Note: the PDK is modified. The flow below ran on IHP SG13G2 with a modified .lib file, in which the cells' delays, pin capacitances and power were randomly rescaled. The results are therefore not those of the original IHP SG13G2. The other PDK files (.lef, .gds, wire RC) are unchanged.

--- config.mk ---
export PLATFORM = ihp-sg13g2
export DESIGN_NAME = rx_block_lock
export DESIGN_NICKNAME = d
export VERILOG_FILES = /design/src/rtl/pcs_pkg.sv /design/src/rtl/rx_block_lock.sv
export SDC_FILE = /design/constraint.sdc
export NUM_CORES = 1
export LEC_CHECK = 0
export BUFFER_PORTS_ARGS = -buffer_cell sg13g2_buf_4
export CORE_ASPECT_RATIO = 1.4
export CORE_UTILIZATION = 54
export CTS_BUF_LIST = sg13g2_buf_2 sg13g2_buf_4 sg13g2_buf_8
export CTS_CLUSTER_DIAMETER = 200
export CTS_CLUSTER_SIZE = 8
export DETAILED_ROUTE_END_ITERATION = 6
export GPL_TIMING_DRIVEN = 0
export LIB_FILES = /design/modified/sg13g2_stdcell_typ_1p20V_25C.lib
export PLACE_DENSITY = 0.89
export REMOVE_ABC_BUFFERS = 1
export SYNTH_ARGS = -nofsm -noshare
export SYNTH_HDL_FRONTEND = slang
export SYNTH_SLANG_ARGS = --single-unit
--- constraint.sdc ---
create_clock -name i_clk -period 1.16 [get_ports i_clk]
set_input_delay 0.29 -clock i_clk [delete_from_list [all_inputs] [get_ports i_clk]]
set_output_delay 0.29 -clock i_clk [all_outputs]
set_load 0.03 [all_outputs]
--- src/rtl/pcs_pkg.sv ---
// Shared PCS definitions: sync header codes and the block-lock state encoding.
// Also used by the descrambler and the XGMII decoder.
package pcs_pkg;

  localparam logic [1:0] SYNC_DATA = 2'b01;
  localparam logic [1:0] SYNC_CTRL = 2'b10;

  typedef enum logic [1:0] {
    RESET_CNT = 2'd0,
    TEST_SH   = 2'd1,
    SLIP_WAIT = 2'd2
  } bl_state_e;

endpackage

--- src/rtl/rx_block_lock.sv ---
// 64b/66b receive block synchronizer. Checks the sync header of each block,
// asks the gearbox to slip one bit until headers line up, reports block lock
// and keeps a saturating count of invalid headers seen while locked.
module rx_block_lock
  import pcs_pkg::*;
#(
  parameter int HDR_WIDTH     = 2,
  parameter int SH_CNT_MAX    = 64,
  parameter int SH_INVLD_MAX  = 16,
  parameter int SLIP_WAIT     = 32,
  parameter int ERR_CNT_WIDTH = 16
) (
  input  logic                     i_clk,
  input  logic                     i_reset,
  input  logic [HDR_WIDTH-1:0]     i_rx_hdr,
  input  logic                     i_rx_hdr_valid,
  output logic                     o_slip,
  output logic                     o_block_lock,
  output logic [ERR_CNT_WIDTH-1:0] o_invld_hdr_cnt
);

  localparam int SH_W   = $clog2(SH_CNT_MAX + 1);
  localparam int INV_W  = $clog2(SH_INVLD_MAX + 1);
  localparam int WAIT_W = $clog2(SLIP_WAIT + 1);

  localparam logic [SH_W-1:0]          SH_LAST   = SH_W'(SH_CNT_MAX);
  localparam logic [INV_W-1:0]         INV_LAST  = INV_W'(SH_INVLD_MAX);
  localparam logic [WAIT_W-1:0]        WAIT_LAST = WAIT_W'(SLIP_WAIT - 1);
  localparam logic [ERR_CNT_WIDTH-1:0] ERR_SAT   = '1;

  // The parameter SLIP_WAIT shadows the enum literal of the same name, so
  // the state literal is always referenced through the package scope.
  bl_state_e state, state_nxt;

  logic [SH_W-1:0]          sh_cnt, sh_cnt_nxt, sh_base, sh_inc;
  logic [INV_W-1:0]         invld_cnt, invld_nxt, invld_base, invld_inc;
  logic [WAIT_W-1:0]        wait_cnt, wait_nxt;
  logic [ERR_CNT_WIDTH-1:0] err_nxt;
  logic                     lock_nxt, slip_nxt, hdr_ok;

  assign hdr_ok = (i_rx_hdr == HDR_WIDTH'(SYNC_DATA)) ||
                  (i_rx_hdr == HDR_WIDTH'(SYNC_CTRL));

  // RESET_CNT evaluates a header as if the window counters were already
  // zero, so a header arriving in that cycle is never dropped.
  assign sh_base    = (state == RESET_CNT) ? '0 : sh_cnt;
  assign invld_base = (state == RESET_CNT) ? '0 : invld_cnt;
  assign sh_inc     = sh_base + SH_W'(1);
  assign invld_inc  = invld_base + INV_W'(1);

  // Next-state, counter and output decode.
  always_comb begin
    state_nxt  = state;
    sh_cnt_nxt = sh_cnt;
    invld_nxt  = invld_cnt;
    wait_nxt   = wait_cnt;
    lock_nxt   = o_block_lock;
    slip_nxt   = 1'b0;
    err_nxt    = o_invld_hdr_cnt;
    case (state)
      RESET_CNT, TEST_SH: begin
        state_nxt  = TEST_SH;
        sh_cnt_nxt = sh_base;
        invld_nxt  = invld_base;
        wait_nxt   = '0;
        if (i_rx_hdr_valid) begin
          sh_cnt_nxt = sh_inc;
          if (!o_block_lock) begin
            // Hunting: any bad header means wrong alignment, slip at once.
            if (!hdr_ok) begin
              slip_nxt  = 1'b1;
              state_nxt = pcs_pkg::SLIP_WAIT;
            end else if (sh_inc == SH_LAST) begin
              lock_nxt  = 1'b1;
              state_nxt = RESET_CNT;
            end
          end else begin
            if (!hdr_ok) begin
              invld_nxt = invld_inc;
              if (o_invld_hdr_cnt != ERR_SAT)
                err_nxt = o_invld_hdr_cnt + ERR_CNT_WIDTH'(1);
            end
            // Too many bad headers wins over a window that ends on the same header.
            if (!hdr_ok && (invld_inc == INV_LAST)) begin
              lock_nxt  = 1'b0;
              slip_nxt  = 1'b1;
              state_nxt = pcs_pkg::SLIP_WAIT;
            end else if (sh_inc == SH_LAST) begin
              state_nxt = RESET_CNT;
            end
          end
        end
      end
      pcs_pkg::SLIP_WAIT: begin
        // Give the gearbox time to realign; headers are ignored meanwhile.
        if (wait_cnt == WAIT_LAST) begin
          wait_nxt  = '0;
          state_nxt = RESET_CNT;
        end else begin
          wait_nxt = wait_cnt + WAIT_W'(1);
        end
      end
      default: state_nxt = RESET_CNT;
    endcase
  end

  // State, counters and registered outputs; reset overrides everything.
  always_ff @(posedge i_clk) begin
    if (i_reset) begin
      state           <= RESET_CNT;
      sh_cnt          <= '0;
      invld_cnt       <= '0;
      wait_cnt        <= '0;
      o_block_lock    <= 1'b0;
      o_slip          <= 1'b0;
      o_invld_hdr_cnt <= '0;
    end else begin
      state           <= state_nxt;
      sh_cnt          <= sh_cnt_nxt;
      invld_cnt       <= invld_nxt;
      wait_cnt        <= wait_nxt;
      o_block_lock    <= lock_nxt;
      o_slip          <= slip_nxt;
      o_invld_hdr_cnt <= err_nxt;
    end
  end

endmodule

--- ihp-sg13g2_excerpts/config.mk ---
# From ihp-sg13g2/config.mk (excerpt)
# A value set with ?= is a default, which the design's own settings replace.
export DONT_USE_CELLS += \
sg13g2_lgcp_1 \
sg13g2_sighold \
sg13g2_slgcp_1 \
sg13g2_dfrbp_2
export IO_PLACER_V ?= Metal2
export IO_PLACER_H ?= Metal3
export MIN_ROUTING_LAYER    ?= Metal2
export MAX_ROUTING_LAYER    ?= Metal5
--- ihp-sg13g2_excerpts/tech.lef ---
# From ihp-sg13g2/lef/sg13g2_tech.lef (excerpt)
LAYER Metal1
  TYPE ROUTING ;
  DIRECTION HORIZONTAL ;
  PITCH 0.42 ;
  WIDTH 0.16 ;
END Metal1
LAYER Metal2
  TYPE ROUTING ;
  DIRECTION VERTICAL ;
  PITCH 0.48 ;
  WIDTH 0.20 ;
END Metal2
LAYER Metal3
  TYPE ROUTING ;
  DIRECTION HORIZONTAL ;
  PITCH 0.42 ;
  WIDTH 0.20 ;
END Metal3
LAYER Metal4
  TYPE ROUTING ;
  DIRECTION VERTICAL ;
  PITCH 0.48 ;
  WIDTH 0.20 ;
END Metal4
LAYER Metal5
  TYPE ROUTING ;
  DIRECTION HORIZONTAL ;
  PITCH 0.42 ;
  WIDTH 0.20 ;
END Metal5
# From ihp-sg13g2/lef/sg13g2_stdcell.lef (excerpt)
SITE CoreSite
  CLASS CORE ;
  SIZE 0.48 BY 3.78 ;
END CoreSite
--- ihp-sg13g2_excerpts/setRC.tcl ---
# From ihp-sg13g2/setRC.tcl (excerpt)
# kohm/um and pF/um, for estimates until the routed wires are extracted.
set_layer_rc -layer Metal2 -resistance 2.53519E-03 -capacitance 1.69121E-04
set_layer_rc -layer Metal3 -resistance 1.54329E-03 -capacitance 1.82832E-04
set_layer_rc -layer Metal4 -resistance 6.31424E-04 -capacitance 1.66454E-04
set_layer_rc -layer Metal5 -resistance 6.84051E-04 -capacitance 8.57431E-05
set_wire_rc -signal -resistance 2.07259E-03 -capacitance 1.73072E-04
set_wire_rc -clock -resistance 2.48603E-03 -capacitance 1.44812E-04
--- ihp-sg13g2_excerpts/modified/cells.lib ---
/* Modified .lib (not the original IHP SG13G2 values) */
/* An excerpt, not the whole library; the values are the modified ones that the flow read. Cells:
   for some kinds of gate, the type with the most total area after synthesis. It also covers part of
   the worst setup path after synthesis. Delay tables are given for some arcs of that path, cut to
   the rows and columns near its slews and loads. The other tables are samples, cut to their first
   index points. Everything else is left out. */
/* /design/modified/sg13g2_stdcell_typ_1p20V_25C.lib (modified) */
library (sg13g2_stdcell_typ_1p20V_25C) {
  delay_model : table_lookup;
  capacitive_load_unit (1,pf);
  leakage_power_unit : "1pW";
  time_unit : "1ns";
  voltage_unit : "1V";
  nom_voltage : 1.2;
  power_lut_template (POWER_7x7ds1) {
    variable_1 : input_transition_time;
    variable_2 : total_output_net_capacitance;
  }
  lu_table_template (TIMING_DELAY_7x7ds1) {
    variable_1 : input_net_transition;
    variable_2 : total_output_net_capacitance;
  }
  power_lut_template (passive_POWER_7x1ds1) {
    variable_1 : input_transition_time;
  }
  cell (sg13g2_a21oi_1) {
    area : 9.072;
    cell_leakage_power : 154.544;
    pin (Y) {
      direction : "output";
      function : "!((A1*A2)+B1)";
      timing () {
        related_pin : "A2";
        timing_sense : negative_unate;
        timing_type : combinational;
        cell_rise (TIMING_DELAY_7x7ds1) {
          index_1 ("0.0186, 0.0966");
          index_2 ("0.001, 0.0234");
          values ( \
            "0.0467037, 0.158483", \
            "0.0706558, 0.186691" \
          );
        }
      }
      internal_power () {
        related_pin : "B1";
        rise_power (POWER_7x7ds1) {
          index_1 ("0.0186, 0.0966");
          index_2 ("0.001, 0.0234");
          values ( \
            "0.00213864, 0.00256534", \
            "0.00208195, 0.00232801" \
          );
        }
      }
    }
    pin (A1) {
      direction : "input";
      capacitance : 0.00289336;
      rise_capacitance : 0.00286648;
      fall_capacitance : 0.00292024;
    }
    pin (A2) {
      direction : "input";
      capacitance : 0.00292751;
      rise_capacitance : 0.00297199;
      fall_capacitance : 0.00288303;
    }
    pin (B1) {
      direction : "input";
      capacitance : 0.00276316;
      rise_capacitance : 0.00283085;
      fall_capacitance : 0.00269548;
    }
  }
  cell (sg13g2_and4_1) {
    area : 14.5152;
    cell_leakage_power : 264.322;
    pin (X) {
      direction : "output";
      function : "(A*B*C*D)";
      timing () {
        related_pin : "A";
        timing_sense : positive_unate;
        timing_type : combinational;
        cell_rise (TIMING_DELAY_7x7ds1) {
          index_1 ("0.0186, 0.0966");
          index_2 ("0.001, 0.0234, 0.039");
          values ( \
            "0.0989912, 0.171086, 0.21073", \
            "0.125158, 0.197849, 0.237423" \
          );
        }
      }
    }
    pin (A) {
      direction : "input";
      capacitance : 0.00317549;
      rise_capacitance : 0.00315758;
      fall_capacitance : 0.00319341;
    }
    pin (B) {
      direction : "input";
      capacitance : 0.00334436;
      rise_capacitance : 0.00339055;
      fall_capacitance : 0.00329816;
    }
    pin (C) {
      direction : "input";
      capacitance : 0.00333819;
      rise_capacitance : 0.00339686;
      fall_capacitance : 0.00327953;
    }
    pin (D) {
      direction : "input";
      capacitance : 0.00334886;
      rise_capacitance : 0.00342018;
      fall_capacitance : 0.00327753;
    }
  }
  cell (sg13g2_buf_1) {
    area : 7.2576;
    cell_leakage_power : 214.015;
    pin (X) {
      direction : "output";
      function : "A";
      timing () {
        related_pin : "A";
        timing_sense : positive_unate;
        timing_type : combinational;
        cell_rise (TIMING_DELAY_7x7ds1) {
          index_1 ("0.0186, 0.0966");
          index_2 ("0.001, 0.0234, 0.039");
          values ( \
            "0.0501979, 0.116468, 0.16048", \
            "0.083804, 0.15072, 0.194804" \
          );
        }
      }
    }
    pin (A) {
      direction : "input";
      capacitance : 0.00276134;
      rise_capacitance : 0.00279713;
      fall_capacitance : 0.00272554;
    }
  }
  cell (sg13g2_dfrbpq_1) {
    area : 48.9888;
    cell_leakage_power : 684.091;
    pin (Q) {
      direction : "output";
      function : "IQ";
      timing () {
        related_pin : "CLK";
        timing_sense : non_unate;
        timing_type : rising_edge;
        cell_rise (TIMING_DELAY_7x7ds1) {
          index_1 ("0.0186, 0.0966, 0.174");
          index_2 ("0.039, 0.0648");
          values ( \
            "0.301954, 0.383886", \
            "0.345573, 0.427096", \
            "0.374685, 0.456196" \
          );
        }
      }
    }
    pin (CLK) {
      direction : "input";
      capacitance : 0.00393295;
      rise_capacitance : 0.00421648;
      fall_capacitance : 0.00360216;
      internal_power () {
        rise_power (passive_POWER_7x1ds1) {
          index_1 ("0.0186, 0.0966, 0.174");
          values ( \
            "0.00706995, 0.00682272, 0.00683962" \
          );
        }
      }
    }
    pin (D) {
      direction : "input";
      capacitance : 0.00201586;
      rise_capacitance : 0.00200153;
      fall_capacitance : 0.0020302;
    }
    pin (RESET_B) {
      direction : "input";
      capacitance : 0.00722306;
      rise_capacitance : 0.00723716;
      fall_capacitance : 0.0072113;
    }
    ff (IQ,IQN) {
      clear : "RESET_B'";
      clocked_on : "CLK";
      next_state : "D";
    }
  }
  cell (sg13g2_inv_1) {
    area : 5.4432;
    cell_leakage_power : 92.6147;
    pin (Y) {
      direction : "output";
      function : "!(A)";
      timing () {
        related_pin : "A";
        timing_sense : negative_unate;
        timing_type : combinational;
        cell_rise (TIMING_DELAY_7x7ds1) {
          index_1 ("0.0186, 0.0966, 0.174");
          index_2 ("0.001, 0.0234, 0.039");
          values ( \
            "0.0238551, 0.0984804, 0.148639", \
            "0.0462067, 0.14776, 0.199917", \
            "0.0573728, 0.186795, 0.245035" \
          );
        }
      }
    }
    pin (A) {
      direction : "input";
      capacitance : 0.00324022;
      rise_capacitance : 0.0032987;
      fall_capacitance : 0.00318175;
    }
  }
  cell (sg13g2_mux2_1) {
    area : 18.144;
    cell_leakage_power : 438.483;
    pin (X) {
      direction : "output";
      function : "(!S*A0)+(S*A1)";
      timing () {
        related_pin : "A0";
        timing_sense : positive_unate;
        timing_type : combinational;
        cell_rise (TIMING_DELAY_7x7ds1) {
          index_1 ("0.0186, 0.0966, 0.174");
          index_2 ("0.001, 0.0234");
          values ( \
            "0.0832059, 0.157582", \
            "0.120608, 0.195335", \
            "0.14606, 0.221728" \
          );
        }
      }
    }
    pin (A0) {
      direction : "input";
      capacitance : 0.00286397;
      rise_capacitance : 0.0029077;
      fall_capacitance : 0.00282022;
    }
    pin (A1) {
      direction : "input";
      capacitance : 0.00297115;
      rise_capacitance : 0.00301471;
      fall_capacitance : 0.00292759;
    }
    pin (S) {
      direction : "input";
      capacitance : 0.00520182;
      rise_capacitance : 0.00524949;
      fall_capacitance : 0.00515415;
    }
  }
  cell (sg13g2_nand3_1) {
    area : 9.072;
    pin (Y) {
      direction : "output";
      function : "!(A*B*C)";
      timing () {
        related_pin : "A";
        timing_sense : negative_unate;
        timing_type : combinational;
        cell_fall (TIMING_DELAY_7x7ds1) {
          index_1 ("0.174, 0.3294");
          index_2 ("0.001, 0.0234, 0.039");
          values ( \
            "0.0839205, 0.247282, 0.340819", \
            "0.105983, 0.304983, 0.407802" \
          );
        }
      }
    }
    pin (A) {
      direction : "input";
      capacitance : 0.00391649;
      rise_capacitance : 0.00396541;
      fall_capacitance : 0.00386757;
    }
    pin (B) {
      direction : "input";
      capacitance : 0.00409291;
      rise_capacitance : 0.00423628;
      fall_capacitance : 0.00394954;
    }
    pin (C) {
      direction : "input";
      capacitance : 0.00405167;
      rise_capacitance : 0.00421634;
      fall_capacitance : 0.003887;
    }
  }
  cell (sg13g2_nand4_1) {
    area : 10.8864;
    cell_leakage_power : 161.166;
    pin (Y) {
      direction : "output";
      function : "!(A*B*C*D)";
    }
    pin (A) {
      direction : "input";
      capacitance : 0.0039046;
      rise_capacitance : 0.00394736;
      fall_capacitance : 0.00386183;
    }
    pin (B) {
      direction : "input";
      capacitance : 0.00409406;
      rise_capacitance : 0.00422549;
      fall_capacitance : 0.00396262;
    }
    pin (C) {
      direction : "input";
      capacitance : 0.00411954;
      rise_capacitance : 0.00426825;
      fall_capacitance : 0.00397082;
    }
    pin (D) {
      direction : "input";
      capacitance : 0.0040791;
      rise_capacitance : 0.00424493;
      fall_capacitance : 0.00391329;
    }
  }
  cell (sg13g2_nor2_1) {
    area : 7.2576;
    cell_leakage_power : 140.97;
    pin (Y) {
      direction : "output";
      function : "!(A+B)";
      timing () {
        related_pin : "A";
        timing_sense : negative_unate;
        timing_type : combinational;
        cell_rise (TIMING_DELAY_7x7ds1) {
          index_1 ("0.0186, 0.0966");
          index_2 ("0.001, 0.0234, 0.039");
          values ( \
            "0.0364947, 0.150438, 0.228546", \
            "0.0570812, 0.177515, 0.255885" \
          );
        }
      }
      internal_power () {
        related_pin : "B";
        rise_power (POWER_7x7ds1) {
          index_1 ("0.0186, 0.0966, 0.174");
          index_2 ("0.001, 0.0234, 0.039");
          values ( \
            "0.00218997, 0.00259958, 0.00260204", \
            "0.00210819, 0.00235125, 0.00238608", \
            "0.00225926, 0.00232957, 0.00234823" \
          );
        }
      }
    }
    pin (A) {
      direction : "input";
      capacitance : 0.0031319;
      rise_capacitance : 0.00310255;
      fall_capacitance : 0.00316126;
    }
    pin (B) {
      direction : "input";
      capacitance : 0.00300663;
      rise_capacitance : 0.00308255;
      fall_capacitance : 0.0029307;
    }
  }
  cell (sg13g2_o21ai_1) {
    area : 9.072;
    cell_leakage_power : 240.616;
    pin (Y) {
      direction : "output";
      function : "!((A1+A2)*B1)";
      timing () {
        related_pin : "A1";
        timing_sense : negative_unate;
        timing_type : combinational;
        cell_rise (TIMING_DELAY_7x7ds1) {
          index_1 ("0.0186, 0.0966");
          index_2 ("0.001, 0.0234, 0.039");
          values ( \
            "0.0554784, 0.18561, 0.274717", \
            "0.0791391, 0.212507, 0.301848" \
          );
        }
      }
    }
    pin (A1) {
      direction : "input";
      capacitance : 0.00397843;
      rise_capacitance : 0.00408773;
      fall_capacitance : 0.00386913;
    }
    pin (A2) {
      direction : "input";
      capacitance : 0.00394191;
      rise_capacitance : 0.0041625;
      fall_capacitance : 0.00372132;
    }
    pin (B1) {
      direction : "input";
      capacitance : 0.00378736;
      rise_capacitance : 0.00389355;
      fall_capacitance : 0.00368118;
    }
  }
  cell (sg13g2_or3_1) {
    area : 12.7008;
    pin (X) {
      direction : "output";
      function : "(A+B+C)";
      timing () {
        related_pin : "B";
        timing_sense : positive_unate;
        timing_type : combinational;
        cell_fall (TIMING_DELAY_7x7ds1) {
          index_1 ("0.0186, 0.0966");
          index_2 ("0.001, 0.0234");
          values ( \
            "0.148604, 0.235589", \
            "0.181276, 0.268571" \
          );
        }
      }
    }
    pin (A) {
      direction : "input";
      capacitance : 0.00365786;
      rise_capacitance : 0.00367278;
      fall_capacitance : 0.00364296;
    }
    pin (B) {
      direction : "input";
      capacitance : 0.00356396;
      rise_capacitance : 0.00361578;
      fall_capacitance : 0.00351214;
    }
    pin (C) {
      direction : "input";
      capacitance : 0.00338834;
      rise_capacitance : 0.00352414;
      fall_capacitance : 0.00325256;
    }
  }
  cell (sg13g2_or4_1) {
    area : 14.5152;
    cell_leakage_power : 264.352;
    pin (X) {
      direction : "output";
      function : "(A+B+C+D)";
    }
    pin (A) {
      direction : "input";
      capacitance : 0.00364887;
      rise_capacitance : 0.00366744;
      fall_capacitance : 0.0036303;
    }
    pin (B) {
      direction : "input";
      capacitance : 0.00352098;
      rise_capacitance : 0.00357047;
      fall_capacitance : 0.0034715;
    }
    pin (C) {
      direction : "input";
      capacitance : 0.00347479;
      rise_capacitance : 0.00354667;
      fall_capacitance : 0.00340292;
    }
    pin (D) {
      direction : "input";
      capacitance : 0.00335903;
      rise_capacitance : 0.00350606;
      fall_capacitance : 0.00321199;
    }
  }
  cell (sg13g2_or4_2) {
    area : 16.3296;
    pin (X) {
      direction : "output";
      function : "(A+B+C+D)";
      timing () {
        related_pin : "D";
        timing_sense : positive_unate;
        timing_type : combinational;
        cell_fall (TIMING_DELAY_7x7ds1) {
          index_1 ("0.0966, 0.174, 0.3294");
          index_2 ("0.001, 0.0468, 0.078");
          values ( \
            "0.246741, 0.36869, 0.421348", \
            "0.277799, 0.400126, 0.452551", \
            "0.332107, 0.455875, 0.508791" \
          );
        }
      }
    }
    pin (A) {
      direction : "input";
      capacitance : 0.00362077;
      rise_capacitance : 0.00363583;
      fall_capacitance : 0.00360569;
    }
    pin (B) {
      direction : "input";
      capacitance : 0.00351813;
      rise_capacitance : 0.00356341;
      fall_capacitance : 0.00347286;
    }
    pin (C) {
      direction : "input";
      capacitance : 0.00347353;
      rise_capacitance : 0.00354223;
      fall_capacitance : 0.00340484;
    }
    pin (D) {
      direction : "input";
      capacitance : 0.00335306;
      rise_capacitance : 0.0035013;
      fall_capacitance : 0.00320485;
    }
  }
  cell (sg13g2_tiehi) {
    area : 7.2576;
    cell_leakage_power : 83.6152;
    pin (L_HI) {
      direction : "output";
      function : "1";
    }
  }
  cell (sg13g2_xnor2_1) {
    area : 14.5152;
    cell_leakage_power : 395.377;
    pin (Y) {
      direction : "output";
      function : "!(A^B)";
      timing () {
        related_pin : "A";
        timing_sense : non_unate;
        timing_type : combinational;
        cell_rise (TIMING_DELAY_7x7ds1) {
          index_1 ("0.0186, 0.0966");
          index_2 ("0.001, 0.0234");
          values ( \
            "0.0429729, 0.147268", \
            "0.0647309, 0.172681" \
          );
        }
      }
    }
    pin (A) {
      direction : "input";
      capacitance : 0.00539692;
      rise_capacitance : 0.00542878;
      fall_capacitance : 0.00536506;
    }
    pin (B) {
      direction : "input";
      capacitance : 0.00488478;
      rise_capacitance : 0.00490523;
      fall_capacitance : 0.00486433;
    }
  }
}
The following results are with the modified .lib, not the original.
After elaboration in Yosys (flattened, before gate mapping):

Index checks and enable logic that the tools add are counted.

* bits of input ports: 5
* word-level logic and storage cells: 54
* register bits after elaboration: 38

* add/subtract/negate cells: 4
* bitwise gates (word level): 3
* multiplexer cells: 22
* reduce and logical (&&, ||, !) cells: 9
* equality and inequality tests: 9

Operators with widths (count)
* two-way mux 5 bit: 4
* adder 16 x 1 -> 16 bit (second input constant): 1
* inequality test 16 bit (second input constant): 1
* two-way mux 7 bit: 2
* case mux 6 bit (2 select lines): 1
* two-way mux 2 bit: 5
* two-way mux 1 bit: 8
* adder 7 x 1 -> 7 bit (second input constant): 1
* equality test 7 bit (second input constant): 1
* adder 6 x 1 -> 6 bit (second input constant): 1
* equality test 6 x 5 -> 1 bit (second input constant): 1
* two-way mux 6 bit: 1
* adder 5 x 1 -> 5 bit (second input constant): 1
* equality test 5 bit (second input constant): 1
* AND reduction 5 bit: 1
* equality test 2 x 1 -> 1 bit (second input constant): 2
* equality test 2 bit (second input constant): 2
* case mux 2 bit (2 select lines): 1
* inverter 1 bit: 3
* OR reduction 3 bit: 1
* zero test 2 bit: 1
* inequality test 2 bit (second input constant): 1
* AND reduction 2 bit: 1
* nonzero test 2 bit: 1
* 4 further kinds: 4

Logic depth before layout (Yosys ltp):

* depth in word-level cells: 9
* gate-level depth with buffers: 5
* depth with buffers taken out: 4

Least setup slack after synthesis:

No wires, ideal clock.

* path type: register to register
* start point: register o_invld_hdr_cnt[0]
* end point: register o_invld_hdr_cnt[5]
* cell stages (with the launch flop): 5
* library setup time: 0.142 ns
* data arrival time: 1.188 ns
* required time: 1.018 ns
* buffers on the path: 0
* setup slack: -0.171 ns
* path through: dfrbpq_1 > nand3_1 > or4_2 > or3_1 > a21oi_1

* cells in the longest elaborated chain, start to end: 2

RTL lines
* start, declared: line rx_block_lock.sv:19 `output logic [ERR_CNT_WIDTH-1:0] o_invld_hdr_cnt`
* start signal, assigned: line rx_block_lock.sv:124 `o_invld_hdr_cnt <= err_nxt;`
* parallel branches: the longest is 2 deep, another holds adder 16 x 1 -> 16 bit

Several ways; the timed one is not identified.
A chain may end at the register's enable or synchronous reset.

Worst setup path in the final report:

* start point: register state[1]
* end point: register o_invld_hdr_cnt[8]

* cells in the longest elaborated chain, start to end: 3

RTL lines
* start, declared: line rx_block_lock.sv:33 `bl_state_e state, state_nxt;`
* start signal, assigned: line rx_block_lock.sv:118 `state <= state_nxt;`
* equality test 2 x 1 -> 1 bit or zero test 2 bit (tied branches): line rx_block_lock.sv:60 `case (state)`
* OR reduction 2 bit (*): line rx_block_lock.sv:60
* AND reduction 5 bit (no line) (*)

Every way passes the cells marked *; elsewhere a longest branch is shown, timed or not.

The excerpt's cells in the synthesized netlist:

Cells by type
* dfrbpq_1: count 38, total area 1861.6 sq um
* nor2_1: count 26, total area 188.7 sq um
* a21oi_1: count 17, total area 154.2 sq um
* nand4_1: count 11, total area 119.8 sq um
* nand3_1: count 12, total area 108.9 sq um
* xnor2_1: count 7, total area 101.6 sq um
* inv_1: count 17, total area 92.5 sq um
* o21ai_1: count 10, total area 90.7 sq um
* mux2_1: count 4, total area 72.6 sq um
* and4_1: count 4, total area 58.1 sq um
* or4_1: count 4, total area 58.1 sq um
* or3_1: count 3, total area 38.1 sq um
* buf_1: count 5, total area 36.3 sq um
* or4_2: count 1, total area 16.3 sq um
* tiehi: count 1, total area 7.3 sq um
* types not in the excerpt (15): count 72, total area 763.9 sq um
* all cells: count 232, total area 3768.5 sq um

Cell delays on the worst setup path before layout:

No wires, ideal clock.

* path type: register to register
* clock arrival at the launching flip-flop: 0.0000 ns

Arc by arc
* dfrbpq_1: timing arc CLK->Q, edge in and out rise->rise, input slew 0.0000 ns, load capacitance 0.0486 pF, cell delay 0.3220 ns
* nand3_1: timing arc A->Y, edge in and out rise->fall, input slew 0.2325 ns, load capacitance 0.0272 pF, cell delay 0.2925 ns
* or4_2: timing arc D->X, edge in and out fall->fall, input slew 0.2602 ns, load capacitance 0.0105 pF, cell delay 0.3336 ns
* or3_1: timing arc B->X, edge in and out fall->fall, input slew 0.0795 ns, load capacitance 0.0029 pF, cell delay 0.1814 ns
* a21oi_1: timing arc A2->Y, edge in and out fall->rise, input slew 0.0412 ns, load capacitance 0.0020 pF, cell delay 0.0587 ns

* data arrival time: 1.1882 ns
* required time: 1.0176 ns
* setup slack: -0.1706 ns

The following results are with the modified .lib, not the original.
==> reports/results.tsv <==
stage	metric	value	unit
run	cap_violations	0	
clocking	htreeDepth	3	
layout	n_fill_cell	264	
detailed_routing	remaining_drc_errors	0	
global_routing	grt_max_degree	9	
clocking	clk_path_buf_depth	2	
floorplan	die_y	133.8	um
layout	final_area	5155	sq um
worst_setup_path	cp.arrival	1.32	ns
placement	port_buffers	22	
floorplan	initial_core_util	56.90	%
global_routing	grt_overflow	0	
clocking	cts_tree	done	
pwr	power_density	369.2	nW/um^2
layout	drive_gt1_share	23.76	%
detailed_routing	drt_wl_total	8.515	mm
worst_setup_path	worstSetupStartpointType	register	
worst_hold_path	hold_start	i_rx_hdr_valid	
sta	rsz0062_at_grt	true	
clocking	cts_buffers	9	
global_routing	grt_pass1_vias	1929	
detailed_routing	wl_per_cell	23.52	um
sta	max-slew-margin-rel	91.07	%
detailed_routing	postRouteAntennaNets	0	
layout	syn_to_final_growth	36.78	%
synthesis	synth_area_leader_cell	dfrbpq_1	
worst_hold_path	worstHoldEndpoint	sh_cnt[0]	
sta	setup_viol	11	
clocking	cts-root-buf	buf_4	
synthesis	synth_top_area_share	49.40	%
global_routing	grt_first_pass_wirelength	11.98	mm
sta	clock_skew	0.01123	ns
sta	worst_pin_slew	0.2240	ns
layout	most-common-layout-cells	buf_1, tiehi, buf_4	
sta	fin_tns_setup	-0.4871	ns
placement	post-dp-hpwl	4.965	mm
layout	multiInputGateArea	1851	sq um
floorplan	rows	25	
detailed_routing	viasPerCell	6.064	
worst_setup_path	cp_max_fo	4	
floorplan	die_w	105.6	um
synthesis	synthCells	232	
synthesis	syn-cell-area	3769	sq um
sta	hold_viol	0	
floorplan	die_area	14130	sq um
synthesis	yosysWarnings	1	
clocking	cts.clk_slew.worst_paths	0.05	ns
placement	gp_congestion	0.4521	
worst_setup_path	reg2regPathDepth	7	
placement	place_area	4382	sq um
worst_hold_path	hp-class	in -> reg	
synthesis	synth.yosys.seq_area_share	49.40	%
pwr	leakagePower	195.4	nW
worst_setup_path	rr_startpoint	state[1]	
floorplan	ioPinCount	23	
worst_setup_path	crit_required	1.25	ns
global_routing	grt_antenna_before_repair	0	
floorplan	core	6623	sq um
clocking	clk_latency	0.25	ns
global_routing	grt_use_total	7.772	%
synthesis	ys_top_cells_by_area	dfrbpq_1, nor2_1, a21oi_1, nand4_1, nor3_1	
worst_hold_path	min_path_cells	3	
synthesis	syn_avg_cell_area	16.24	sq um
sta	slew_violations	0	
clocking	cts_sinks	38	
synthesis	ys.flop_type	dfrbpq_1	
sta	period_share	106.7	%
synthesis	synth_seq_cells	38	
pwr	ir_drop	0.002688	V
layout	antennaDiodeCount	0	
sta	fin_crit	1.238	ns
sta	fmax	807.8	MHz
detailed_routing	dr.pass1.iters	4	
sta	fin_ws	-0.07794	ns
synthesis	synth_cell_types	30	
status	violations	negative setup slack	
sta	fanout_violations	0	
layout	regArea	1896	sq um
detailed_routing	drtIter0Drc	184	
detailed_routing	vias	2195	
floorplan	tap-cell-count	0	
status	status	finished with violations	
worst_setup_path	timing.setup.critical_path_class	reg -> reg	
layout	final_common_cell	buf_1	
worst_setup_path	crit_path_end_kind	register	
worst_setup_path	timing.rr.end	o_invld_hdr_cnt[8]	
worst_setup_path	reg2reg_slack	-0.08	ns
layout	nets	367	
repair_timing:
item | 4_1_cts | 5_1_grt
gates cloned | 0 | 0
gates resized for setup | 15 | 30
setup endpoints to repair | 25 | 21
hold buffers | 0 | 0
pin swaps | 9 | 21
setup buffers | 23 | 35
power by group:
| part | internal (mW) | switching, mW | total [mW] |
|---|---|---|---|
| logic | 0.0379 | 0.0988 | 0.137 |
| clock network | 0.226 | 0.389 | 0.615 |
| registers | 1.14 | 0.00856 | 1.15 |
| total | 1.41 | 0.496 | 1.90 |
routing by layer:
metal   vias to the layer above  wire, um  GRT usage (%)
Metal5                        -         0              0
Metal4                        0       926         0.7155
Metal3                      141      2790          9.576
Metal2                      975      4798          22.42
Metal1                     1079         -              -
per-stage QoR:
| stage | hold WS (ns) | setup slack [ns] | instances | utilization [%] | power [mW] |
|---|---|---|---|---|---|
| global placement | 0.3034 | -0.4522 | 284 | 64.96 | 1.270 |
| floorplan | 0.2886 | -0.2741 | 262 | - | 1.237 |
| CTS | 0.2597 | -0.01237 | 328 | 71.89 | 1.879 |
| finish | 0.2666 | -0.07794 | 362 | 77.84 | 1.903 |
| detailed placement | 0.3183 | -0.3341 | 295 | 66.16 | 1.283 |
| global route | 0.2484 | -0.1267 | 362 | 77.84 | 1.984 |
worst max path at each step:
stage	start	to	cells after the start
6_report	state[1]	o_invld_hdr_cnt[8]	7
5_1_grt	o_invld_hdr_cnt[5]	o_invld_hdr_cnt[2]	6
4_1_cts	state[1]	o_invld_hdr_cnt[10]	5
3_5_place_dp	i_rx_hdr_valid	o_invld_hdr_cnt[10]	6
3_3_place_gp	state[1]	o_invld_hdr_cnt[13]	4
2_1_floorplan	o_block_lock	o_invld_hdr_cnt[5]	4
area by class of cell:
type | instances | share of cell area, %
repair buffers | 89 | 17.07
multi-input cells | 169 | 35.90
tie cells | 38 | 5.350
inverters | 17 | 1.795
clock buffers | 11 | 3.097
flip-flops and latches | 38 | 36.78
state kept, by name, summed over array words and instances (netlist names):
register and flops:
o_invld_hdr_cnt 16, sh_cnt 7, wait_cnt 6, invld_cnt 5
state 2, o_block_lock 1, o_slip 1
critical path, cell delays in order, from the launching register on:
cell	delay [ns]
dfrbpq_2	0.22
nand3b_1	0.14
buf_2	0.13
buf_2	0.08
nor4_2	0.19
buf_2	0.16
a21oi_2	0.06
nor3_1	0.10
cells in the mapped netlist, types with 2 or more instances:
| master | number |
|---|---|
| dfrbpq_1 | 38 |
| nor4_1 | 8 |
| and3_1 | 3 |
| nand3_1 | 12 |
| or3_1 | 3 |
| and4_1 | 4 |
| a221oi_1 | 4 |
| or2_1 | 2 |
| o21ai_1 | 10 |
| nand2_1 | 13 |
| or4_1 | 4 |
| a21o_1 | 6 |
| nor2b_1 | 6 |
| xnor2_1 | 7 |
| xor2_1 | 4 |
| nand2b_1 | 2 |
| inv_1 | 17 |
| nand4_1 | 11 |
| buf_1 | 5 |
| buf_2 | 2 |
| and2_1 | 4 |
| nor4_2 | 3 |
| nor2_1 | 26 |
| mux2_1 | 4 |
| nor3_1 | 13 |
| a21oi_1 | 17 |
kinds of logic (layout without fill, tap and decap cells):
kind of cell	after synthesis	in the layout	synth area share (%)
xor gates and xnor gates	11	11	4.237
other	1	38	0.1926
buffers and inverters	24	117	3.900
AOI/OAI and AO/OA	37	37	10.06
and+or+nand+nor	117	117	30.28
muxes	4	4	1.926
DFF	38	38	49.40
No activity file was read; power rests on OpenSTA's default activity.
